## config.mk

```make
export PLATFORM = asap7
export DESIGN_NAME = mc_control_unit
export DESIGN_NICKNAME = d
export VERILOG_FILES = /design/src/rtl/mc_control_unit.sv
export SDC_FILE = /design/constraint.sdc
export NUM_CORES = 1
export LEC_CHECK = 0
export ABC_AREA = 1
export BUFFER_PORTS_ARGS = -buffer_cell BUFx2_ASAP7_75t_R
export CORE_MARGIN = 1
export CORE_UTILIZATION = 57
export CORNER = BC
export DETAILED_ROUTE_END_ITERATION = 8
export PLACE_DENSITY = 0.85
export SLEW_MARGIN = 20
export SYNTH_ARGS = -nofsm -noshare
export SYNTH_HDL_FRONTEND = slang
export SYNTH_SLANG_ARGS = --single-unit
```

## constraint.sdc

```tcl
# times in ps, capacitances in fF
create_clock -name clk -period 280 [get_ports clk]
set_input_delay 14 -clock clk [delete_from_list [all_inputs] [get_ports clk]]
set_output_delay 14 -clock clk [all_outputs]
set_load 5 [all_outputs]
```

## src/rtl/mc_control_unit.sv

```systemverilog
// Multi-cycle control FSM for the 16-bit TSC datapath.
// Sequences fetch/decode/execute/memory/writeback, drives every mux and enable, and counts retired instructions.
module mc_control_unit #(
    parameter int WORD_SIZE = 16,
    parameter int CNT_WIDTH = 16
) (
    input  logic                 clk,
    input  logic                 reset,
    input  logic [WORD_SIZE-1:0] instruction,
    input  logic [1:0]           ALU_Compare,
    input  logic                 mem_ready,
    output logic                 ir_write,
    output logic                 mem_read,
    output logic                 mem_write,
    output logic [1:0]           RegDst,
    output logic                 RegWrite,
    output logic                 ALUSrcA,
    output logic [1:0]           ALUSrcB,
    output logic [3:0]           ALUOp,
    output logic [1:0]           PCSource,
    output logic                 PC_en,
    output logic                 IorD,
    output logic [1:0]           MemtoReg,
    output logic                 output_active,
    output logic                 is_halted,
    output logic [CNT_WIDTH-1:0] num_inst
);

    typedef enum logic [3:0] {
        S_IF, S_DEC, S_EX, S_BR_TGT, S_BR_SET, S_MEM, S_WB, S_PCUP, S_JUMP, S_OUT, S_HALT
    } state_t;

    localparam logic [3:0] OP_ADI   = 4'd4;
    localparam logic [3:0] OP_ORI   = 4'd5;
    localparam logic [3:0] OP_LHI   = 4'd6;
    localparam logic [3:0] OP_LWD   = 4'd7;
    localparam logic [3:0] OP_SWD   = 4'd8;
    localparam logic [3:0] OP_JMP   = 4'd9;
    localparam logic [3:0] OP_JAL   = 4'd10;
    localparam logic [3:0] OP_RTYPE = 4'd15;

    localparam logic [5:0] FN_JPR = 6'd25;
    localparam logic [5:0] FN_JRL = 6'd26;
    localparam logic [5:0] FN_WWD = 6'd28;
    localparam logic [5:0] FN_HLT = 6'd29;

    localparam logic [3:0] ALU_ADD = 4'd0;
    localparam logic [3:0] ALU_SUB = 4'd1;
    localparam logic [3:0] ALU_ORR = 4'd3;
    localparam logic [3:0] ALU_LHI = 4'd8;

    state_t                 r_state;
    state_t                 w_state_next;
    logic                   r_taken;
    logic [CNT_WIDTH-1:0]   r_num_inst;

    logic [3:0] w_opcode;
    logic [5:0] w_func;
    logic       w_is_rtype, w_is_ralu, w_is_imm_alu, w_is_branch, w_is_lwd, w_is_swd;
    logic       w_is_jmp, w_is_jal, w_is_jpr, w_is_jrl, w_is_wwd, w_is_hlt;
    logic       w_is_jump, w_is_link, w_to_ex, w_branch_taken;
    logic [3:0] w_imm_aluop;
    logic       w_unused;

    assign w_opcode     = instruction[15:12];
    assign w_func       = instruction[5:0];
    assign w_unused     = ^instruction[11:6];

    assign w_is_rtype   = (w_opcode == OP_RTYPE);
    assign w_is_ralu    = w_is_rtype && (w_func[5:3] == 3'd0);
    assign w_is_imm_alu = (w_opcode == OP_ADI) || (w_opcode == OP_ORI) || (w_opcode == OP_LHI);
    assign w_is_branch  = (w_opcode[3:2] == 2'b00);
    assign w_is_lwd     = (w_opcode == OP_LWD);
    assign w_is_swd     = (w_opcode == OP_SWD);
    assign w_is_jmp     = (w_opcode == OP_JMP);
    assign w_is_jal     = (w_opcode == OP_JAL);
    assign w_is_jpr     = w_is_rtype && (w_func == FN_JPR);
    assign w_is_jrl     = w_is_rtype && (w_func == FN_JRL);
    assign w_is_wwd     = w_is_rtype && (w_func == FN_WWD);
    assign w_is_hlt     = w_is_rtype && (w_func == FN_HLT);
    assign w_is_jump    = w_is_jmp || w_is_jal || w_is_jpr || w_is_jrl;
    assign w_is_link    = w_is_jal || w_is_jrl;
    assign w_to_ex      = w_is_ralu || w_is_imm_alu || w_is_lwd || w_is_swd || w_is_branch;

    assign w_imm_aluop  = (w_opcode == OP_ORI) ? ALU_ORR :
                          (w_opcode == OP_LHI) ? ALU_LHI : ALU_ADD;

    // Branch condition evaluated from the comparator during EX, held for BR_TGT.
    always_comb begin
        w_branch_taken = 1'b0;
        case (w_opcode[1:0])
            2'd0:    w_branch_taken = (ALU_Compare != 2'b00);
            2'd1:    w_branch_taken = (ALU_Compare == 2'b00);
            2'd2:    w_branch_taken = (ALU_Compare == 2'b01);
            default: w_branch_taken = (ALU_Compare == 2'b10);
        endcase
    end

    always_ff @(posedge clk) begin
        if (reset) begin
            r_state    <= S_IF;
            r_taken    <= 1'b0;
            r_num_inst <= '0;
        end else begin
            r_state <= w_state_next;
            if (r_state == S_EX && w_is_branch) begin
                r_taken <= w_branch_taken;
            end
            if (w_state_next == S_IF && r_state != S_IF) begin
                r_num_inst <= r_num_inst + CNT_WIDTH'(1);
            end
        end
    end

    always_comb begin
        w_state_next  = r_state;
        ir_write      = 1'b0;
        mem_read      = 1'b0;
        mem_write     = 1'b0;
        RegDst        = 2'd0;
        RegWrite      = 1'b0;
        ALUSrcA       = 1'b0;
        ALUSrcB       = 2'd0;
        ALUOp         = ALU_ADD;
        PCSource      = 2'd0;
        PC_en         = 1'b0;
        IorD          = 1'b0;
        MemtoReg      = 2'd0;
        output_active = 1'b0;

        case (r_state)
            S_IF: begin
                mem_read = 1'b1;
                if (mem_ready) begin
                    ir_write     = 1'b1;
                    w_state_next = S_DEC;
                end
            end
            S_DEC: begin
                ALUSrcB = 2'd1;
                if (w_is_link) begin
                    RegWrite = 1'b1;
                    RegDst   = 2'd2;
                    MemtoReg = 2'd2;
                end
                if (w_is_jump)      w_state_next = S_JUMP;
                else if (w_is_hlt)  w_state_next = S_HALT;
                else if (w_is_wwd)  w_state_next = S_OUT;
                else if (w_to_ex)   w_state_next = S_EX;
                else                w_state_next = S_PCUP;
            end
            S_EX: begin
                ALUSrcA = 1'b1;
                if (w_is_ralu) begin
                    ALUOp        = {1'b0, w_func[2:0]};
                    w_state_next = S_WB;
                end else if (w_is_imm_alu) begin
                    ALUSrcB      = 2'd2;
                    ALUOp        = w_imm_aluop;
                    w_state_next = S_WB;
                end else if (w_is_lwd || w_is_swd) begin
                    ALUSrcB      = 2'd2;
                    w_state_next = S_MEM;
                end else if (w_is_branch) begin
                    ALUOp        = ALU_SUB;
                    ALUSrcB      = w_opcode[1] ? 2'd3 : 2'd0;
                    w_state_next = S_BR_TGT;
                end else begin
                    w_state_next = S_PCUP;
                end
            end
            S_BR_TGT: begin
                ALUSrcB      = 2'd2;
                w_state_next = r_taken ? S_BR_SET : S_PCUP;
            end
            S_BR_SET: begin
                PCSource     = 2'd1;
                PC_en        = 1'b1;
                w_state_next = S_PCUP;
            end
            S_MEM: begin
                // Address stays rs+imm: ALU_out reloads every cycle while we wait.
                ALUSrcA = 1'b1;
                ALUSrcB = 2'd2;
                IorD    = 1'b1;
                if (w_is_lwd) begin
                    mem_read = 1'b1;
                    if (mem_ready) w_state_next = S_WB;
                end else begin
                    mem_write = 1'b1;
                    if (mem_ready) w_state_next = S_PCUP;
                end
            end
            S_WB: begin
                RegWrite     = 1'b1;
                RegDst       = w_is_rtype ? 2'd1 : 2'd0;
                MemtoReg     = w_is_lwd ? 2'd1 : 2'd0;
                ALUSrcB      = 2'd1;
                PC_en        = 1'b1;
                w_state_next = S_IF;
            end
            S_PCUP: begin
                ALUSrcB      = 2'd1;
                PC_en        = 1'b1;
                w_state_next = S_IF;
            end
            S_OUT: begin
                output_active = 1'b1;
                ALUSrcB       = 2'd1;
                PC_en         = 1'b1;
                w_state_next  = S_IF;
            end
            S_JUMP: begin
                PC_en        = 1'b1;
                PCSource     = (w_is_jmp || w_is_jal) ? 2'd3 : 2'd2;
                w_state_next = S_IF;
            end
            S_HALT: begin
                w_state_next = S_HALT;
            end
            default: begin
                w_state_next = S_IF;
            end
        endcase

        // Reset aborts at once: nothing may be written or requested in that cycle.
        if (reset) begin
            ir_write      = 1'b0;
            mem_read      = 1'b0;
            mem_write     = 1'b0;
            RegWrite      = 1'b0;
            PC_en         = 1'b0;
            output_active = 1'b0;
        end
    end

    assign is_halted = (r_state == S_HALT);
    assign num_inst  = r_num_inst;

endmodule

```

## asap7_excerpts/config.mk

```make
# From asap7/config.mk (excerpt)
# A value set with ?= is a default, which the design's own settings replace.
export DONT_USE_CELLS          = *x1p*_ASAP7* *xp*_ASAP7*
export DONT_USE_CELLS          += SDF* ICG*
export IO_PLACER_H             ?= M4
export IO_PLACER_V             ?= M5
export MIN_ROUTING_LAYER       ?= M2
export MIN_CLK_ROUTING_LAYER   ?= M4
export MAX_ROUTING_LAYER       ?= M7
```

## asap7_excerpts/tech.lef

```lef
# From asap7/lef/asap7_tech_1x_201209.lef (excerpt)
LAYER M2
  TYPE ROUTING ;
  DIRECTION HORIZONTAL ;
  WIDTH 0.018 ;
  PITCH 0.045 0.036 ;
END M2
LAYER M3
  TYPE ROUTING ;
  DIRECTION VERTICAL ;
  PITCH 0.036 ;
  WIDTH 0.018 ;
END M3
LAYER M4
  TYPE ROUTING ;
  DIRECTION HORIZONTAL ;
  PITCH 0.048 ;
  WIDTH 0.024 ;
END M4
LAYER M5
  TYPE ROUTING ;
  DIRECTION VERTICAL ;
  PITCH 0.048 ;
  WIDTH 0.024 ;
END M5
LAYER M6
  TYPE ROUTING ;
  DIRECTION HORIZONTAL ;
  PITCH 0.064 ;
  WIDTH 0.032 ;
END M6
LAYER M7
  TYPE ROUTING ;
  DIRECTION VERTICAL ;
  PITCH 0.064 ;
  WIDTH 0.032 ;
  TYPE ROUTING ;
  DIRECTION VERTICAL ;
END M7
# From asap7/lef/asap7sc7p5t_28_R_1x_220121a.lef (excerpt)
SITE asap7sc7p5t
  CLASS CORE ;
  SIZE 0.054 BY 0.270 ;
END asap7sc7p5t
```

## asap7_excerpts/setRC.tcl

```tcl
# From asap7/setRC.tcl (excerpt)
# Resistance in kohm and capacitance in fF, per um of wire. Final timing uses extracted values instead.
set_layer_rc -layer M2 -resistance 4.62311E-02 -capacitance 1.84542E-01
set_layer_rc -layer M3 -resistance 3.63251E-02 -capacitance 1.53955E-01
set_layer_rc -layer M4 -resistance 2.03083E-02 -capacitance 1.89434E-01
set_layer_rc -layer M5 -resistance 1.93005E-02 -capacitance 1.71593E-01
set_layer_rc -layer M6 -resistance 1.18619E-02 -capacitance 1.76146E-01
set_layer_rc -layer M7 -resistance 1.25311E-02 -capacitance 1.47030E-01
set_wire_rc -signal -resistance 3.23151E-02 -capacitance 1.73323E-01
set_wire_rc -clock -resistance 5.13971E-02 -capacitance 1.44549E-01
```

## asap7_excerpts/cells.lib

```liberty
/* An excerpt, not the whole library; the values are those that the flow read. Cells: for some kinds
   of gate, the type with the most instances after synthesis (run 1). It also covers part of the
   worst setup path after layout (run 1). Some of that path's arcs have their delay table, with only
   the index points near the path's slews and loads. Further tables are examples, with their first
   few index points only. All files have the units and conditions of the first. Everything else is
   left out. */
/* asap7/lib/NLDM/asap7sc7p5t_INVBUF_RVT_FF_nldm_220122.lib.gz */
library (asap7sc7p5t_INVBUF_RVT_FF_nldm_211120) {
  delay_model : table_lookup;
  capacitive_load_unit (1,ff);
  leakage_power_unit : "1pW";
  time_unit : "1ps";
  voltage_unit : "1V";
  nom_temperature : 0;
  nom_voltage : 0.77;
  operating_conditions (PVT_0P77V_0C) {
    process : 1;
    temperature : 0;
    voltage : 0.77;
  }
  lu_table_template (delay_template_7x7_x1) {
    variable_1 : input_net_transition;
    variable_2 : total_output_net_capacitance;
  }
  cell (INVx1_ASAP7_75t_R) {
    area : 0.04374;
    leakage_power () {
      value : 32.6162;
    }
    pin (Y) {
      direction : output;
      function : "!A";
      timing () {
        related_pin : "A";
        timing_sense : negative_unate;
        timing_type : combinational;
        cell_rise (delay_template_7x7_x1) {
          index_1 ("20, 40");
          index_2 ("2.88, 5.76");
          values ( \
            "16.0743, 23.6779", \
            "21.4407, 30.6086" \
          );
        }
      }
    }
    pin (A) {
      direction : input;
      capacitance : 0.683716;
    }
  }
}
/* asap7/lib/NLDM/asap7sc7p5t_SIMPLE_RVT_FF_nldm_211120.lib.gz */
library (asap7sc7p5t_SIMPLE_RVT_FF_nldm_250407) {
  lu_table_template (delay_template_7x7) {
    variable_1 : input_net_transition;
    variable_2 : total_output_net_capacitance;
  }
  cell (AND2x2_ASAP7_75t_R) {
    area : 0.08748;
    cell_leakage_power : 91.3895;
    leakage_power () {
      value : 91.3895;
    }
    pin (Y) {
      direction : output;
      function : "(A * B)";
      timing () {
        related_pin : "A";
        timing_sense : positive_unate;
        timing_type : combinational;
        cell_fall (delay_template_7x7) {
          index_1 ("20, 40, 80");
          index_2 ("5.76, 11.52");
          values ( \
            "25.917, 32.9184", \
            "31.3662, 38.4146", \
            "39.1746, 46.3279" \
          );
        }
      }
    }
    pin (A) {
      direction : input;
      capacitance : 0.565527;
    }
    pin (B) {
      direction : input;
      capacitance : 0.577011;
    }
  }
  cell (NAND2x1_ASAP7_75t_R) {
    area : 0.08748;
    cell_leakage_power : 73.0228;
    leakage_power () {
      value : 73.0228;
    }
    pin (Y) {
      direction : output;
      function : "(!A) + (!B)";
    }
    pin (A) {
      direction : input;
      capacitance : 1.07898;
    }
    pin (B) {
      direction : input;
      capacitance : 1.08055;
    }
  }
  cell (NOR2x1_ASAP7_75t_R) {
    area : 0.08748;
    cell_leakage_power : 45.8729;
    leakage_power () {
      value : 45.8729;
    }
    pin (Y) {
      direction : output;
      function : "(!A * !B)";
      timing () {
        related_pin : "B";
        timing_sense : negative_unate;
        timing_type : combinational;
        cell_fall (delay_template_7x7) {
          index_1 ("10, 20, 40");
          index_2 ("2.88, 5.76, 11.52");
          values ( \
            "12.5792, 19.3799, 32.7821", \
            "15.6103, 22.5113, 35.9617", \
            "20.0074, 28.5541, 42.3803" \
          );
        }
      }
    }
    pin (A) {
      direction : input;
      capacitance : 1.08944;
    }
    pin (B) {
      direction : input;
      capacitance : 1.10419;
    }
  }
  cell (OR4x1_ASAP7_75t_R) {
    area : 0.10206;
    pin (Y) {
      direction : output;
      function : "(A) + (B) + (C) + (D)";
      timing () {
        related_pin : "B";
        timing_sense : positive_unate;
        timing_type : combinational;
        cell_fall (delay_template_7x7) {
          index_1 ("10, 20, 40");
          index_2 ("0.72, 1.44, 2.88");
          values ( \
            "24.6858, 27.5613, 32.2623", \
            "26.8262, 29.6945, 34.3977", \
            "30.6761, 33.656, 38.4304" \
          );
        }
      }
    }
    pin (A) {
      direction : input;
      capacitance : 0.65693;
    }
    pin (B) {
      direction : input;
      capacitance : 0.613645;
    }
    pin (C) {
      direction : input;
      capacitance : 0.612334;
    }
    pin (D) {
      direction : input;
      capacitance : 0.630443;
    }
  }
}
/* asap7/lib/NLDM/asap7sc7p5t_SEQ_RVT_FF_nldm_220123.lib */
library (asap7sc7p5t_SEQ_RVT_FF_nldm_220123) {
  lu_table_template (delay_template_7x7) {
    variable_1 : input_net_transition;
    variable_2 : total_output_net_capacitance;
  }
  power_lut_template (passive_power_template_7x1) {
    variable_1 : input_transition_time;
  }
  cell (DFFHQNx1_ASAP7_75t_R) {
    area : 0.2916;
    leakage_power () {
      value : 150.698;
    }
    pin (QN) {
      direction : output;
      function : "IQN";
      timing () {
        related_pin : "CLK";
        timing_sense : non_unate;
        timing_type : rising_edge;
        cell_fall (delay_template_7x7) {
          index_1 ("20, 40");
          index_2 ("2.88, 5.76, 11.52");
          values ( \
            "45.8049, 54.6668, 69.46", \
            "49.7248, 58.5865, 73.3693" \
          );
        }
      }
    }
    pin (CLK) {
      direction : input;
      capacitance : 0.52201;
      internal_power () {
        when : "(!D * !QN)";
        fall_power (passive_power_template_7x1) {
          index_1 ("5, 10, 20");
          values ( \
            "0.729938, 0.724046, 0.718802" \
          );
        }
      }
    }
    pin (D) {
      direction : input;
      capacitance : 0.62135;
    }
    ff (IQN,IQNN) {
      clocked_on : "CLK";
      next_state : "!D";
    }
  }
}
```

### After elaboration in Yosys (flattened, before gate mapping)

Index checks and enable logic that the tools add are counted.

| storage, ports and cells | value |
|---|---|
| flip-flop bits (word level) | 21 |
| latch bits | 0 |
| memory bits (writable) | 0 |
| bits in read-only memories | 0 |
| input bits | 21 |
| output and inout bits | 37 |
| word-level logic and storage cells | 113 |
| memories kept | 0 |

| cells by class | value |
|---|---|
| add/sub/neg operators | 1 |
| multipliers | 0 |
| div/mod/pow operators | 0 |
| $lt $le $gt $ge | 0 |
| equal/unequal tests | 26 |
| shift operators | 0 |
| multiplexer cells | 53 |
| bitwise operators | 0 |
| reductions and logical operators | 30 |

Operators with widths:

| operator | number |
|---|---|
| $mux 4 | 12 |
| $eq 4x3->1 const B | 8 |
| $eq 4x4->1 const B | 7 |
| $pmux 4 s7 | 1 |
| $eq 6x5->1 const B | 4 |
| $mux 1 | 21 |
| $add 16x1->16 const B | 1 |
| $mux 3 | 5 |
| $mux 2 | 7 |
| $pmux 2 s2 | 3 |
| $logic_or 1x1->1 | 11 |
| $eq 4x2->1 const B | 2 |
| $logic_not 4->1 | 2 |
| $logic_and 1x1->1 | 7 |
| $logic_not 2->1 | 3 |
| $pmux 2 s3 | 1 |
| $reduce_or 5->1 | 1 |
| $eq 2x1->1 const B | 2 |
| $eq 2x2->1 const B | 2 |
| $eq 4x1->1 const B | 1 |
| $pmux 1 s2 | 2 |
| $reduce_bool 4->1 | 1 |
| $reduce_or 2->1 | 2 |
| $reduce_or 4->1 | 1 |
| other kinds (3) | 3 |

### Longest topological paths before layout

Gate-level depths: netlist (run 1).

| logic depth | value |
|---|---|
| depth after elaboration | 14 |
| mapped depth | 8 |
| depth with buffers taken out | 8 |

### Worst setup path before layout (run 1)

Ideal clock, no wire load.

| timing path | value |
|---|---|
| kind | register to register |
| start point | register r_state[1] |
| end point | register r_num_inst[12], in the netlist num_inst[12] |
| library setup time | 11.3 ps |
| arrival time | 171.4 ps |
| data required time | 268.7 ps |
| path slack | 97.3 ps |
| cell stages (with the launch flop) | 8 |
| path buffers | 0 |
| clock period less this slack | 182.7 ps |
| path through | DFFHQNx1 NOR2x1 OAI21x1 NOR3x2 NAND2x2 INVx3 NAND2x1 AOI21x1 |

| on the way | value |
|---|---|
| longest elaborated chain between the ends | 5 |
| elaborated cells on any way between the ends | 15 |
| classes of those cells | eq/ne (6); mux (5); reduce/logical (4) |

RTL lines:

| what | RTL line | source |
|---|---|---|
| start, declared | 52 | `state_t r_state;` |
| start signal, assigned | 105 | `r_state <= w_state_next;` |
| $mux 4, on equally long branches | 191, 188 |  |
| $mux 4 | 186 | `if (w_is_lwd) begin` |
| $pmux 4 s7 | 131 | `case (r_state)` |
| $logic_not 4->1 | 109 | `if (w_state_next == S_IF && r_state != S_IF) begin` |
| $logic_and 1x1->1 (*) | 109 |  |
| end signal, assigned | 110 | `r_num_inst <= r_num_inst + CNT_WIDTH'(1);` |
| end, declared | 55 | `logic [CNT_WIDTH-1:0] r_num_inst;` |

Mark *: on every way between the ends. The rest lies on a longest branch, timed or not.
A chain may end at the register's enable or synchronous reset.

### Worst setup path after layout (run 1)

| timing path | value |
|---|---|
| start point | register r_state[0] |
| end point | output ALUSrcB[1] |

| on the way | value |
|---|---|
| longest elaborated chain between the ends | 3 |
| elaborated cells on any way between the ends | 10 |
| classes of those cells | eq/ne (7); mux (1); reduce/logical (2) |

RTL lines:

| what | RTL line | source |
|---|---|---|
| $eq 4x1->1 (tied with other cells) | 131 |  |
| $reduce_or 4->1 (no line) or $reduce_or 2->1 (tied branches) | n/a |  |
| $pmux 2 s3 (*) | 131 |  |
| end, declared | 18 | `output logic [1:0] ALUSrcB,` |

Marks and branches as above.

### Cells and area after synthesis (run 1), for the excerpt's cell types

Cells by type:

| library cell | number | area (µm²) |
|---|---|---|
| INVx1 | 37 | 1.618 |
| NOR2x1 | 29 | 2.537 |
| AND2x2 | 22 | 1.925 |
| DFFHQNx1 | 21 | 6.124 |
| NAND2x1 | 21 | 1.837 |
| OR4x1 | 5 | 0.510 |
| other types (20) | 91 | 9.739 |
| all cells | 226 | 24.290 |

### Slew, load and delay along the final worst setup path (run 1)

With extracted wires. A load is pins plus wire; the timer also models wire resistance, so a delay can differ from the table's value at that load.

| start of the path | value |
|---|---|
| kind | register to output |
| launch clock arrival | 34.2 ps |

Arc by arc:

| library cell | pins | edges | wire delay to the input (ps) | input slew (ps) | fanout | load (fF) | cell delay (ps) |
|---|---|---|---|---|---|---|---|
| DFFHQNx1 | CLK -> QN | rise -> fall | 0.0 | 25.4 | 4 | 4.01 | 50.1 |
| INVx1 | A -> Y | fall -> rise | 0.3 | 31.4 | 5 | 3.99 | 22.3 |
| NOR2x1 | B -> Y | rise -> fall | 0.2 | 30.9 | 4 | 2.89 | 17.8 |
| AND2x2 | A -> Y | fall -> fall | 0.4 | 28.8 | 7 | 7.18 | 29.7 |
| INVx2 | A -> Y | fall -> rise | 0.4 | 22.4 | 4 | 3.89 | 13.3 |
| AOI21x1 | B -> Y | rise -> fall | 0.2 | 17.2 | 1 | 0.69 | 7.6 |
| OR4x1 | B -> Y | fall -> fall | 0.1 | 11.9 | 1 | 0.68 | 24.9 |
| BUFx2 | A -> Y | fall -> fall | 0.0 | 9.7 | 1 | 5.27 | 20.0 |

| at the end point | value |
|---|---|
| arrival time | 222.2 ps |
| data required time | 266.0 ps |
| path slack | 43.8 ps |

==> summary by stage, run 1 <==
Outcome
The flow ran to the end, and the final reports show no timing, DRC or antenna violations.

Worst setup path
The maximum fanout along the worst path is 7. The worst setup path is of the reg2out kind. The worst setup path is launched from a flip-flop. STA classifies the critical path endpoint as a primary output. The arrival time reported for the critical path endpoint is between 200 and 250 ps. The number of cells on the worst reg-to-reg path is 6. Data on the critical path is required at its endpoint by about 270 ps.

Logic synthesis
After synthesis the netlist holds a flip-flop and latch count of 21. The average instance area after synthesis is 0.107 um2. The gate count after technology mapping is 226. The top flip-flop cell by instance count after synthesis is DFFHQNx1. The yosys synthesis warning count is 1. The count of unique library cells instantiated by Yosys is 26. The total nets after synthesis is ~250. The async set-reset flop share out of synthesis is 0%.

The post-synthesis cell area is roughly 24 um2. After synthesis, flip-flops and latches occupy between 20% and 30% of the total area.

STA
The total count of max-transition violations in the final report came to 0. At the pin with the least slew margin, the transition time is between 50 and 60 ps. The clock period could shrink to roughly 240 ps.

The relative slew slack is 81.9%. Setup repair after global routing left no endpoint under its margin. The fmax is about 4.2 GHz. The clock arrives with 2.27 ps of skew. In the finished design, the share of the clock period the worst path needs comes to 84.3%. Setup violations remaining at the end of the flow were counted as 0. The accumulated negative setup slack is 0 ps.

The total count of hold-check failures in the final report is 0.

Clock network
The number of buffers on the longest clock path is 2. Clock tree synthesis found a total of 21 sinks. The clock latency on the worst-skew pair is 34 ps. The number of levels the H-tree was split into is 1. The number of gates resized after CTS was 0.

Clock-pin slew was measured on the worst setup and hold paths at roughly 25 ps. Counting the buffers created by CTS gives 3. TritonCTS built the clock tree.

In this run the clock root is driven by a BUFx2.

Place
In this run, placement finished with an instance count of ~320. During placement, the flow inserted port buffers numbering 51. The wire-length estimate of the detail-placed layout is between 300 and 400 um.

The final weighted congestion of routability-driven global placement is ~0.53.

Power
The leakage power total is ~19 nW. The worst voltage drop across the vdd grid is 5570 uV. The relative contribution of sequential cells to total power is roughly a third.

The completed layout was analyzed and its total power is between 0.0004 and 0.0005 W. The analysis attributes to net switching a power of 0.000204 W. The switching power share of the total is roughly 44%. The clock network fraction of total power is 11.7%. The part of the power in combinational logic is 55.9%.

The internal power component is about 0.00026 W. The power density over the cells is 15600 nW/um2.

Finish
The finished layout holds between 300 and 400 standard cells, fillers aside. Once layout is complete, the utilization of the core stands at 73.1%. The layout cell share with drive strength beyond 1 is between 30% and 40%. The sequential standard cell area is roughly 6.1 um2. The multi-input combinational cell area is about 16 um2. From synthesis to final layout, the design area changed by 21.1%.

0 antenna diodes ended up in the layout. For this run, the post-layout net count is 300. The number of filler cells placed in the layout is 240.

Min path
The min-delay analysis places its worst path in the category in2reg. Along the worst hold path, the cell count comes to 3.

Drt
The number of iterations in the first detailed-routing pass is 2. For this run, design rule violations remaining after detail routing come to 0. After detailed routing, the average wire length per cell comes to between 1 and 1.5 um. The total via count in the routed design is slightly below 2000.

The number of design-rule violations left by the first detailed-router iteration is 20. In this run the remaining antenna-violating nets after routing total 0. After detailed routing, the total wire length is between 400 and 500 um.

After detailed routing, the number of vias per cell comes to about 6.

Floorplanning
The die covers approximately 73 um2. For this configuration, the core starts out at a cell density of about three fifths. The count of boundary I/O pins is 58. The die is 8.53 um wide. The initialized floorplan defines 23 standard-cell rows. The overall die height is 8.53 um. After floorplanning, the core was sized to cover around 40 um2.

Global route
The total congestion overflow after global routing is 0. The pin count of the biggest net entering global routing is 19. The first global-routing pass estimated between 700 and 800 um of wire. Global routing consumed, over all layers together, between 8 and 9% of the routing resources. The number of global-route vias before repair came to roughly 1900.

Job
The reported max-cap violation count is 0.
==> stage by stage <==
stage	area (um2)	hold slack, ps	setup slack, ps
2_1_floorplan	24.3	23.7	97.3
3_3_place_gp	29.1	36.2	84.0
3_5_place_dp	29.1	36.5	82.3
4_1_cts	29.4	0.340	45.8
5_1_grt	29.4	0.591	37.9
6_report	29.4	0.733	43.8
==> final timing paths <==
check / from / to / slack (ps)
max: r_state[0]$_SDFF_PP0_ / ALUSrcB[1] / 44
min: instruction[12] / r_taken$_SDFFE_PP0P_ / 0.7
max reg2reg: r_state[1]$_SDFF_PP0_ / num_inst[11]$_SDFFE_PP0P_ / 81
min reg2reg: num_inst[13]$_SDFFE_PP0P_ / num_inst[13]$_SDFFE_PP0P_ / 37
==> cells in the mapped netlist (2+ instances only) <==
library cell,number,area (um2)
NAND3x1,5,0.802
AOI21x1,17,1.98
INVx1,37,1.62
INVx2,4,0.233
OAI21x1,8,0.933
NOR2x1,29,2.54
BUFx2,4,0.292
OR4x1,5,0.510
AO21x1,12,1.05
OR2x2,2,0.175
NAND2x1,21,1.84
AO22x1,2,0.262
DFFHQNx1,21,6.12
AND3x1,17,1.49
OA21x2,10,1.02
AND2x2,22,1.92
==> cell families after synthesis <==
group / after synthesis / synth area share (%)
flip-flops: 21 / 25.2
AND/OR/NAND/NOR: 108 / 43.2
buffers and inverters: 47 / 9.48
AO/OA/AOI/OAI: 50 / 22.1
==> flip-flops by register name, summed over array words and instances (netlist names) <==
signal	count
r_taken	1
r_state	4
num_inst	16
==> layer usage <==
layer	global-route usage [%]	wire length [um]	share of wire, %
M4	2.90	51	11
M7	0	0	0
M6	0	0	0
M5	3.53	23	5.0
M3	17.3	219	48
M2	17.1	166	36
==> power by group through the flow <==
stage / logic (W) / clock network, W / registers (W)
3_5_place_dp: 0.000256 / 0 / 0.000153
2_1_floorplan: 0.000212 / 0 / 0.000151
6_report: 0.000257 / 0.0000535 / 0.000149
5_1_grt: 0.000267 / 0.0000567 / 0.000150
4_1_cts: 0.000257 / 0.0000538 / 0.000149
3_3_place_gp: 0.000254 / 0 / 0.000153
==> critical path: stages, from the launching register on <==
cell and delay, ps:
DFFHQNx1 50, INVx1 22, NOR2x1 18, AND2x2 30, INVx2 13, AOI21x1 8, OR4x1 25, BUFx2 20
==> layout make-up <==
type / instances / area share, %
multi-input combinational: 158 / 53.9
tap: 46 / 4.56
sequential: 21 / 20.8
clock buffer: 4 / 0.991
timing repair buffer: 52 / 12.9
inverter: 43 / 6.84
==> placed cells by master, fill, tap and decap left out <==
cell,synthesis,final
NAND2x1,21,21
INVx2,4,4
INVx1,37,37
AND4x1,1,1
OR2x2,2,2
BUFx2,4,56
AOI21x1,17,17
NAND2x2,1,1
OR4x1,5,5
OA211x2,1,1
OR3x1,1,1
AND2x2,22,22
AO21x1,12,12
OA21x2,10,10
DFFHQNx1,21,21
NOR3x2,1,1
INVx3,1,1
INVx4,1,1
NAND3x1,5,5
NOR2x1,29,29
AND3x1,17,17
AO22x1,2,2
NAND3x2,1,1
NOR3x1,1,1
OAI21x1,8,8
NOR2x2,1,1
==> what timing repair did <==
action | 4_1_cts | 5_1_grt
hold endpoints to repair | 3 | 0
hold buffers | 1 | 0
setup buffers | 0 | 0
setup endpoints to repair | 0 | 0
(Power assumes the default switching activity.)
==> run 2: changes to the inputs <==
--- a/config.mk
+++ b/config.mk
@@ -5,13 +5,13 @@
 export SDC_FILE = /design/constraint.sdc
 export NUM_CORES = 1
 export LEC_CHECK = 0
-export ABC_AREA = 1
+export ABC_AREA = 0
 export BUFFER_PORTS_ARGS = -buffer_cell BUFx2_ASAP7_75t_R
 export CORE_MARGIN = 1
-export CORE_UTILIZATION = 57
+export CORE_UTILIZATION = 53
 export CORNER = BC
 export DETAILED_ROUTE_END_ITERATION = 8
-export PLACE_DENSITY = 0.85
+export PLACE_DENSITY = 0.8
 export SLEW_MARGIN = 20
 export SYNTH_ARGS = -nofsm -noshare
 export SYNTH_HDL_FRONTEND = slang
==> constraint.sdc (replaced) <==
# times in ps, capacitances in fF
create_clock -name clk -period 240 [get_ports clk]
set_input_delay 12 -clock clk [delete_from_list [all_inputs] [get_ports clk]]
set_output_delay 12 -clock clk [all_outputs]
set_load 5 [all_outputs]
==> run 2 against run 1 <==
Net effect: clock power increased by 64%; flip-flop and latch count unchanged; global-route usage decreased by 0.28 points; critical path type unchanged; worst setup slack worse by 31 ps; final cell count is 3.1% lower; clock-buffer cell count is the same; wire length up 11%; largest cell class unchanged.
==> summary by stage, run 2 <==
Clock network
The number of levels the H-tree was split into is 1 (unchanged). The total setup buffers inserted after CTS is 0 (unchanged). TritonCTS built the clock tree. The clock latency on the worst-skew pair is 35 ps (about the same). The post-cts resize count is 0 (unchanged). The TritonCTS buffer count was 3 (unchanged).

The sink count of the clock tree is 21 (unchanged). The clock transition time at the flip-flop clock pins of the worst setup and hold paths is 27 ps (+2 ps). The number of buffers on the longest clock path is 2 (unchanged).

The cell at the root of the clock tree is BUFx2.

Job
The reported max-cap violation count was 0 (unchanged).

Logic synthesis
In the synthesized netlist, the cells that appear most often are INVx1 (33), DFFHQNx1 (21), AND3x1 (17). The count of unique library cells instantiated by Yosys is 35 (+35%). The share of the synthesized area in compound gates (AO/OA/AOI/OAI) came to 26.5% (+4.4 points). The top flip-flop cell by instance count after synthesis is DFFHQNx1. The post-synthesis register bit count is 21 (unchanged).

The area share of xor/xnor cells in the synthesized design is 2.60% (+2.6 points). After synthesis, the cell types taking the most area are DFFHQNx1 (25%), AND3x1 (6.0%), INVx1 (5.8%). The area share of the leading cell type in the synthesized netlist was 24.8% (-0.43 points). Of all cell types, the one taking the most synthesized area is DFFHQNx1. The post-synthesis share of cell area spent on and, or, nand and nor gates is 34.5% (-8.8 points). By area, the combinational part of the netlist is dominated by simple AND/OR/NAND/NOR gates.

The yosys synthesis warning count came to 1 (unchanged). The total nets after synthesis came to 241 (-2.4%). The post-synthesis cell area is 24.7 um2 (+1.7%). The async set-reset flop share out of synthesis was 0% (unchanged). The adder and majority cell fraction of the synthesized area is 0% (unchanged). The gate count after technology mapping came to 220 (-2.7%). The cell with the most instances after synthesis is INVx1.

The average instance area after synthesis is 0.112 um2 (+4.5%). The sequential area share after synthesis is 24.8% (-0.43 points).

STA
The post-route worst setup slack is 12.4 ps (-31.5 ps). Setup repair after global routing left no endpoint under its margin. The total count of max-transition violations in the final report was 0 (unchanged).

The accumulated negative setup slack is 0 ps (unchanged). The post-route clock skew is 3.01 ps (+0.741 ps). The relative slew slack is 67.9% (-14 points).

After layout, the minimum clock period comes to about 230 ps. The worst-margin pin slew is 103 ps (+44.9 ps). The total count of hold-check failures in the final report is 0 (unchanged). After layout, the worst path uses a little over nine tenths of the clock period.

Derived from the worst setup path, the maximum achievable clock frequency is 4.39 GHz. The final count of negative-setup-slack endpoints is 0 (unchanged).

Floorplanning
The floorplan row count is 24 (+4.3%). The overall die height is 8.83 um (+3.5%). The floorplan die width came to 8.83 um (+3.5%). The die area was 77.9 um2 (+7.2%). The core area is 43.7 um2 (+8.7%). The starting density of the core is 56.5% (-3.9 points). The count of boundary I/O pins is 58 (unchanged).

Worst setup path
The data required time of the critical path is 228 ps (-38 ps). The sum of buffers and inverters on the critical path is 3 (unchanged). The worst setup path category is reg2out. The maximum fanout along the worst path is 8 (+1). The arrival time reported for the critical path endpoint is 216 ps (-7 ps). STA classifies the critical path startpoint as a flip-flop. The stage delay of the slowest cell on the critical path was 66 ps (+16 ps). The cell with the largest stage delay on the worst path is DFFHQNx1. On the critical path the largest part of the delay comes from flip-flops. The signal on the critical path passes through INVx5 -> OR4x1 -> INVx1 -> AO21x1 -> AND2x2 -> BUFx2. The kind of end point of the critical path is a primary output.

Global route
The pin count of the biggest net entering global routing was 21 (+2). The total congestion overflow after global routing is 0 (unchanged). The number of global-route vias before repair is 1921 (+0.37%). The total global routing track utilization is 8.09% (-0.28 points). The global-route wire length before repair was 829 um (+7.0%).

Drt
The total via count in the routed design is 2111 (+8.1%). The number of iterations in the first detailed-routing pass is 3 (+1). The residual DRC count came to 0 (unchanged). The detail-routed via count per cell is 6.72 (+12%). The number of design-rule violations left by the first detailed-router iteration is 15 (-25%). The post-detailed-route count of antenna-violating nets is 0 (unchanged). The final wirelength is 510 um (+11%). The routed wire length per instance is 1.62 um (+14%).

Finish
The number of nets in the layout is 288 (-4.0%). The top cell types in the final layout, fill and taps aside, are BUFx2 (55), INVx1 (33), DFFHQNx1 (21). The flip-flop count of the largest register after layout was 16 (unchanged). The layout cell share with drive strength beyond 1 is 39.5% (+3.1 points). The library cell used most frequently in the layout, excluding fill and tap cells, is BUFx2. The layout-stage area growth over the synthesis result is 18.8%. The antenna diode instance count came to 0 (unchanged). The number of filler cells placed in the layout is 262 (+9.2%).

The final instance area was 29.4 um2 (-0.20%). The number of standard cells in the layout, taps in and fillers out is 314 (-3.1%).

Place
The post-place setup slack came to 31.2 ps (-51.1 ps). The cell total after placement came to 309 (-3.1%). The detailed placement HPWL is 412 um (+4.7%). The placed standard-cell area is 28.8 um2 (-0.75%). The number of I/O port buffers was 51 (unchanged).

The final weighted congestion of routability-driven global placement is 0.511 (-2.9%).

Power
The worst voltage drop across the vdd grid is 5320 uV (-4.4%). The leakage power total is 18.7 nW (+0.66%). The power density over the cells was 18100 nW/um2 (+16%).

Outcome
The run finished with clean final reports.

Min path
The min-delay analysis places its worst path in the category in2reg.
==> run 2: changes by cell type in the layout (fill, tap and decap cells not counted), sizes merged, moves of 10 or more <==
| cell | delta |
|---|---|
| AND2 | -12 |
| OR3 | +11 |
| AOI21 | -10 |
| AND4 | +11 |
| NOR2 | -22 |
==> run 2: metrics by stage <==
stage	utilization (%)	hold slack [ps]	power (W)
after CTS	67.1	1.88	0.000532
after global routing	67.1	2.71	0.000548
final	67.1	1.82	0.000532
after global placement	65.9	30.0	0.000448
after detailed placement	65.9	30.1	0.000449
after floorplan	-	26.7	0.000408
==> run 2: repair_timing <==
| action | 4_1_cts | 5_1_grt |
|---|---|---|
| endpoints found under the setup margin | 0 | 0 |
| endpoints found under the hold margin | 4 | 0 |
| hold buffers | 1 | 0 |
==> run 2: layer usage <==
| metal | wire length [um] | GRT usage (%) | vias up |
|---|---|---|---|
| M1 | - | - | 863 |
| M2 | 213 | 19.4 | 1086 |
| M3 | 221 | 14.3 | 135 |
| M4 | 53 | 2.82 | 27 |
| M5 | 22 | 2.95 | 0 |
| M6 | 0 | 0 | 0 |
| M7 | 0 | 0 | - |
==> run 2: logic make-up after synthesis <==
group           count (synthesis)
compound gates                 56
simple gates                   91
buf+inv                        48
flops                          21
xor+xnor                        4
==> run 2: area by class of cell <==
type,count,area (um2),area share (%)
Clock buffer,4,0.452,1.54
Inverter,34,1.55,5.26
Multi-Input combinational cell,151,15.7,53.5
Sequential cell,21,6.12,20.9
Tap cell,48,1.40,4.77
Timing Repair Buffer,56,4.14,14.1
==> run 2: report_power, final <==
part           internal (W)  leakage (nW)  total (W)  switching, W
registers          0.000150          3.45   0.000165     0.0000149
logic              0.000116          14.9   0.000279      0.000163
clock network     0.0000453         0.359  0.0000880     0.0000427
==> run 2: worst register-to-register path: cells and delay by family, from the launching register on <==
kind	cells	stage delay, ps
AOI/OAI and AO/OA	4	129
buffers and inverters	1	15
DFF	1	64
==> run 2: worst paths after layout <==
kind	from	endpoint	slack, ps	depth (start not counted)
min	reset	r_state[0]$_SDFF_PP0_	2	3
max	r_state[1]$_SDFF_PP0_	mem_read	12	6
max reg2reg	r_state[1]$_SDFF_PP0_	num_inst[14]$_SDFFE_PP0P_	33	5
min reg2reg	num_inst[7]$_SDFFE_PP0P_	num_inst[7]$_SDFFE_PP0P_	41	1
==> run 3: changes to the inputs <==
==> config.mk (replaced) <==
export PLATFORM = asap7
export DESIGN_NAME = mc_control_unit
export DESIGN_NICKNAME = d
export VERILOG_FILES = /design/src/rtl/mc_control_unit.sv
export SDC_FILE = /design/constraint.sdc
export NUM_CORES = 1
export LEC_CHECK = 0
export ABC_AREA = 1
export CORE_MARGIN = 1
export CORE_UTILIZATION = 63
export CORNER = BC
export DETAILED_ROUTE_END_ITERATION = 8
export DONT_BUFFER_PORTS = 1
export PLACE_DENSITY = 0.79
export SLEW_MARGIN = 20
export SYNTH_ARGS = -nofsm -noshare
export SYNTH_HDL_FRONTEND = slang
export SYNTH_SLANG_ARGS = --single-unit
==> run 3 against run 2 <==
Net effect: core utilization increased by 4.6 points; sequential power increased by 5%; combinational power decreased by 3%; flip-flop and latch count unchanged; critical endpoint is now RegWrite; highest routed layer unchanged.
==> summary by stage, run 3 (same netlist as run 1, synthesis figures left out) <==
Outcome
The run finished with clean final reports.

Power
The power density over the cells is 20300 nW/um2 (+12%). The relative contribution of sequential cells to total power is 32.5% (+1.5 points). The switching power share of the total came to 43.1% (+1.6 points).

The leakage power total was 16.0 nW (-14%). The power dissipated by switching net loads is 0.000229 W (+3.8%). The worst voltage drop across the vdd grid is 5750 uV (+8.1%).

The internal power component is 0.000303 W (-2.7%). The part of the power in combinational logic is 51.1% (-1.4 points). The clock network fraction of total power was 16.4% (about the same).

STA
The worst-margin pin slew was 57.7 ps (-45.2 ps). The total count of max-transition violations in the final report is 0 (unchanged). The relative slew slack is 82.0% (+14 points). The accumulated negative setup slack was 0 ps (unchanged). The fmax is 4.33 GHz (-1.5%). The post-route clock skew is 1.69 ps (-1.32 ps).

Setup repair after global routing left no endpoint under its margin. The final count of negative-setup-slack endpoints was 0 (unchanged). The total count of hold-check failures in the final report is 0 (unchanged).

The final cycle utilization of the critical path is 96.3% (+1.4 points). The final period demand of the worst path is 231 ps (+3.40 ps).

Global route
The total global routing track utilization is 8.15% (+0.059 points). The global-route wire length before repair is 714 um (-14%). The total congestion overflow after global routing came to 0 (unchanged). The number of global-route vias before repair was 1728 (-10%). The pin count of the biggest net entering global routing came to 19 (-9.5%).

Min path
For hold timing, the worst endpoint is r_taken$_SDFFE_PP0P_. The hold-critical path depth is 3 (unchanged). In this run the most critical hold path is launched from instruction[14]. The path class of the lowest-slack min-delay path is in2reg.

Drt
The routed wire length per instance came to 1.56 um (-3.8%). The detail-routed via count per cell came to 6.37 (-5.2%). The number of design-rule violations left by the first detailed-router iteration came to 9 (-6).

The post-detailed-route count of antenna-violating nets came to 0 (unchanged). The number of iterations in the first detailed-routing pass is 2 (-1). The final wirelength is 433 um (-15%).

The total via count in the routed design was 1765 (-16%). The residual DRC count is 0 (unchanged).

Worst setup path
The setup path with the least slack is of type reg2out. The data required time of the critical path is 228 ps (about the same). The worst setup path is captured at a primary output.

Walking the worst path, the cells encountered are AND2x2 -> AND3x1 -> OAI21x1 -> INVx2 -> OA21x2. The maximum fanout along the worst path is 6 (-2). The slowest stage of the critical path belongs to the cell DFFHQNx1. In this run the critical register-to-register path is captured at num_inst[12]$_SDFFE_PP0P_. The worst setup path is launched from a flip-flop. In this run the critical register-to-register path is launched from r_state[1]$_SDFF_PP0_. The arrival time reported for the critical path endpoint is 219 ps (+3 ps).

The logic depth of the worst register-to-register path came to 6 (+1). The stage delay of the slowest cell on the critical path is 52 ps (-13 ps). The register-to-register setup slack was 43 ps (+10 ps).

Finish
The number of nets in the layout is 255 (-11%). Compared with the post-synthesis result, the final layout area differs by 8.04%. The antenna diode instance count is 0 (unchanged). The layout cell share with drive strength beyond 1 came to 24.0% (-15 points).

The sequential standard cell area is 6.12 um2 (unchanged). The flip-flop count of the largest register after layout was 16 (unchanged). In the layout the commonest cells are INVx1 (37), NOR2x1 (29), AND2x2 (22). The library cell used most frequently in the layout, excluding fill and tap cells, is INVx1. The multi-input combinational cell area is 15.9 um2 (+1.0%). The number of filler cells placed in the layout came to 216 (-18%).

The core utilization of the finished layout is 71.8% (+4.6 points).

Clock network
The TritonCTS clock tree is built. The sink count of the clock tree was 21 (unchanged). The total setup buffers inserted after CTS is 0 (unchanged).

The number of buffers on the longest clock path was 2 (unchanged). The number of levels the H-tree was split into came to 1 (unchanged). The TritonCTS buffer count was 3 (unchanged). The clock latency on the worst-skew pair was 34 ps (about the same). The clock transition time at the flip-flop clock pins of the worst setup and hold paths is 26 ps (about the same).

The cts-stage hold buffer count came to 7 (+6). The post-cts resize count was 0 (unchanged). The tree is rooted in a BUFx2.

Floorplanning
The floorplan die width is 8.21 um (-7.0%). The overall die height is 8.21 um (-7.0%). The core area is 36.6 um2 (-16%).

The die area came to 67.4 um2 (-14%). The floorplan row count was 22 (-8.3%). The starting density of the core is 66.4% (+9.9 points). The count of boundary I/O pins came to 58 (unchanged).

Place
The number of I/O port buffers is 0 (-100%). The final weighted congestion of routability-driven global placement is 0.549 (+7.4%). The detailed placement HPWL came to 365 um (-11%).

Job
The reported max-cap violation count is 0 (unchanged).
## run 3: changes by cell type in the layout (fill, tap and decap cells not counted), sizes merged, moves of 10 or more
cell / change
NOR2: +22
AND2: +12
OR3: -11
BUF: -49
AND4: -11
AOI21: +10
## run 3: worst max path at each step
| stage | startpoint | endpoint | slack [ps] | cells after the start |
|---|---|---|---|---|
| 2_1_floorplan | r_state[1]$_SDFF_PP0_ | num_inst[12]$_SDFFE_PP0P_ | 57 | 7 |
| 3_3_place_gp | r_state[1]$_SDFF_PP0_ | num_inst[12]$_SDFFE_PP0P_ | 46 | 7 |
| 3_5_place_dp | r_state[1]$_SDFF_PP0_ | num_inst[12]$_SDFFE_PP0P_ | 44 | 7 |
| 4_1_cts | r_state[2]$_SDFF_PP0_ | RegWrite | 9 | 5 |
| 5_1_grt | r_state[2]$_SDFF_PP0_ | RegWrite | 1 | 5 |
| 6_report | r_state[2]$_SDFF_PP0_ | RegWrite | 9 | 5 |
## run 3: power groups by stage
stage,clock network (W),registers (W),logic [W]
floorplan,0,0.000176,0.000248
global placement,0,0.000178,0.000257
detailed placement,0,0.000178,0.000259
CTS,0.0000875,0.000173,0.000271
global route,0.0000905,0.000174,0.000282
finish,0.0000874,0.000173,0.000272
## run 3: through the flow
| step | area (um2) | setup slack (ps) | instances | hold slack (ps) | power [W] |
|---|---|---|---|---|---|
| 2_1_floorplan | 24.3 | 57.3 | 226 | 21.7 | 0.000424 |
| 3_3_place_gp | 25.3 | 46.5 | 266 | 8.31 | 0.000435 |
| 3_5_place_dp | 25.3 | 43.7 | 266 | 8.39 | 0.000438 |
| 4_1_cts | 26.2 | 9.16 | 277 | 3.03 | 0.000531 |
| 5_1_grt | 26.2 | 1.03 | 277 | 3.46 | 0.000546 |
| 6_report | 26.2 | 8.96 | 277 | 3.73 | 0.000532 |
## run 3: layout make-up
class,count,area share [%]
Clock buffer,4,1.72
Inverter,43,7.67
Multi-Input combinational cell,158,60.4
Sequential cell,21,23.3
Tap cell,44,4.89
Timing Repair Buffer,7,1.94
## run 3: critical path, delay by kind of cell, from the launching register on
kind            cells  cell delay, ps
buf+inv             1              21
simple gates        2              64
compound gates      2              45
flops               1              52
## run 3: layer usage
metal | vias to the layer above | routed length, um | GRT usage, %
M7 | - | 0 | 0
M6 | 0 | 0 | 0
M5 | 0 | 17 | 2.45
M4 | 26 | 54 | 3.93
M3 | 105 | 204 | 16.4
M2 | 901 | 158 | 16.9
M1 | 733 | - | -
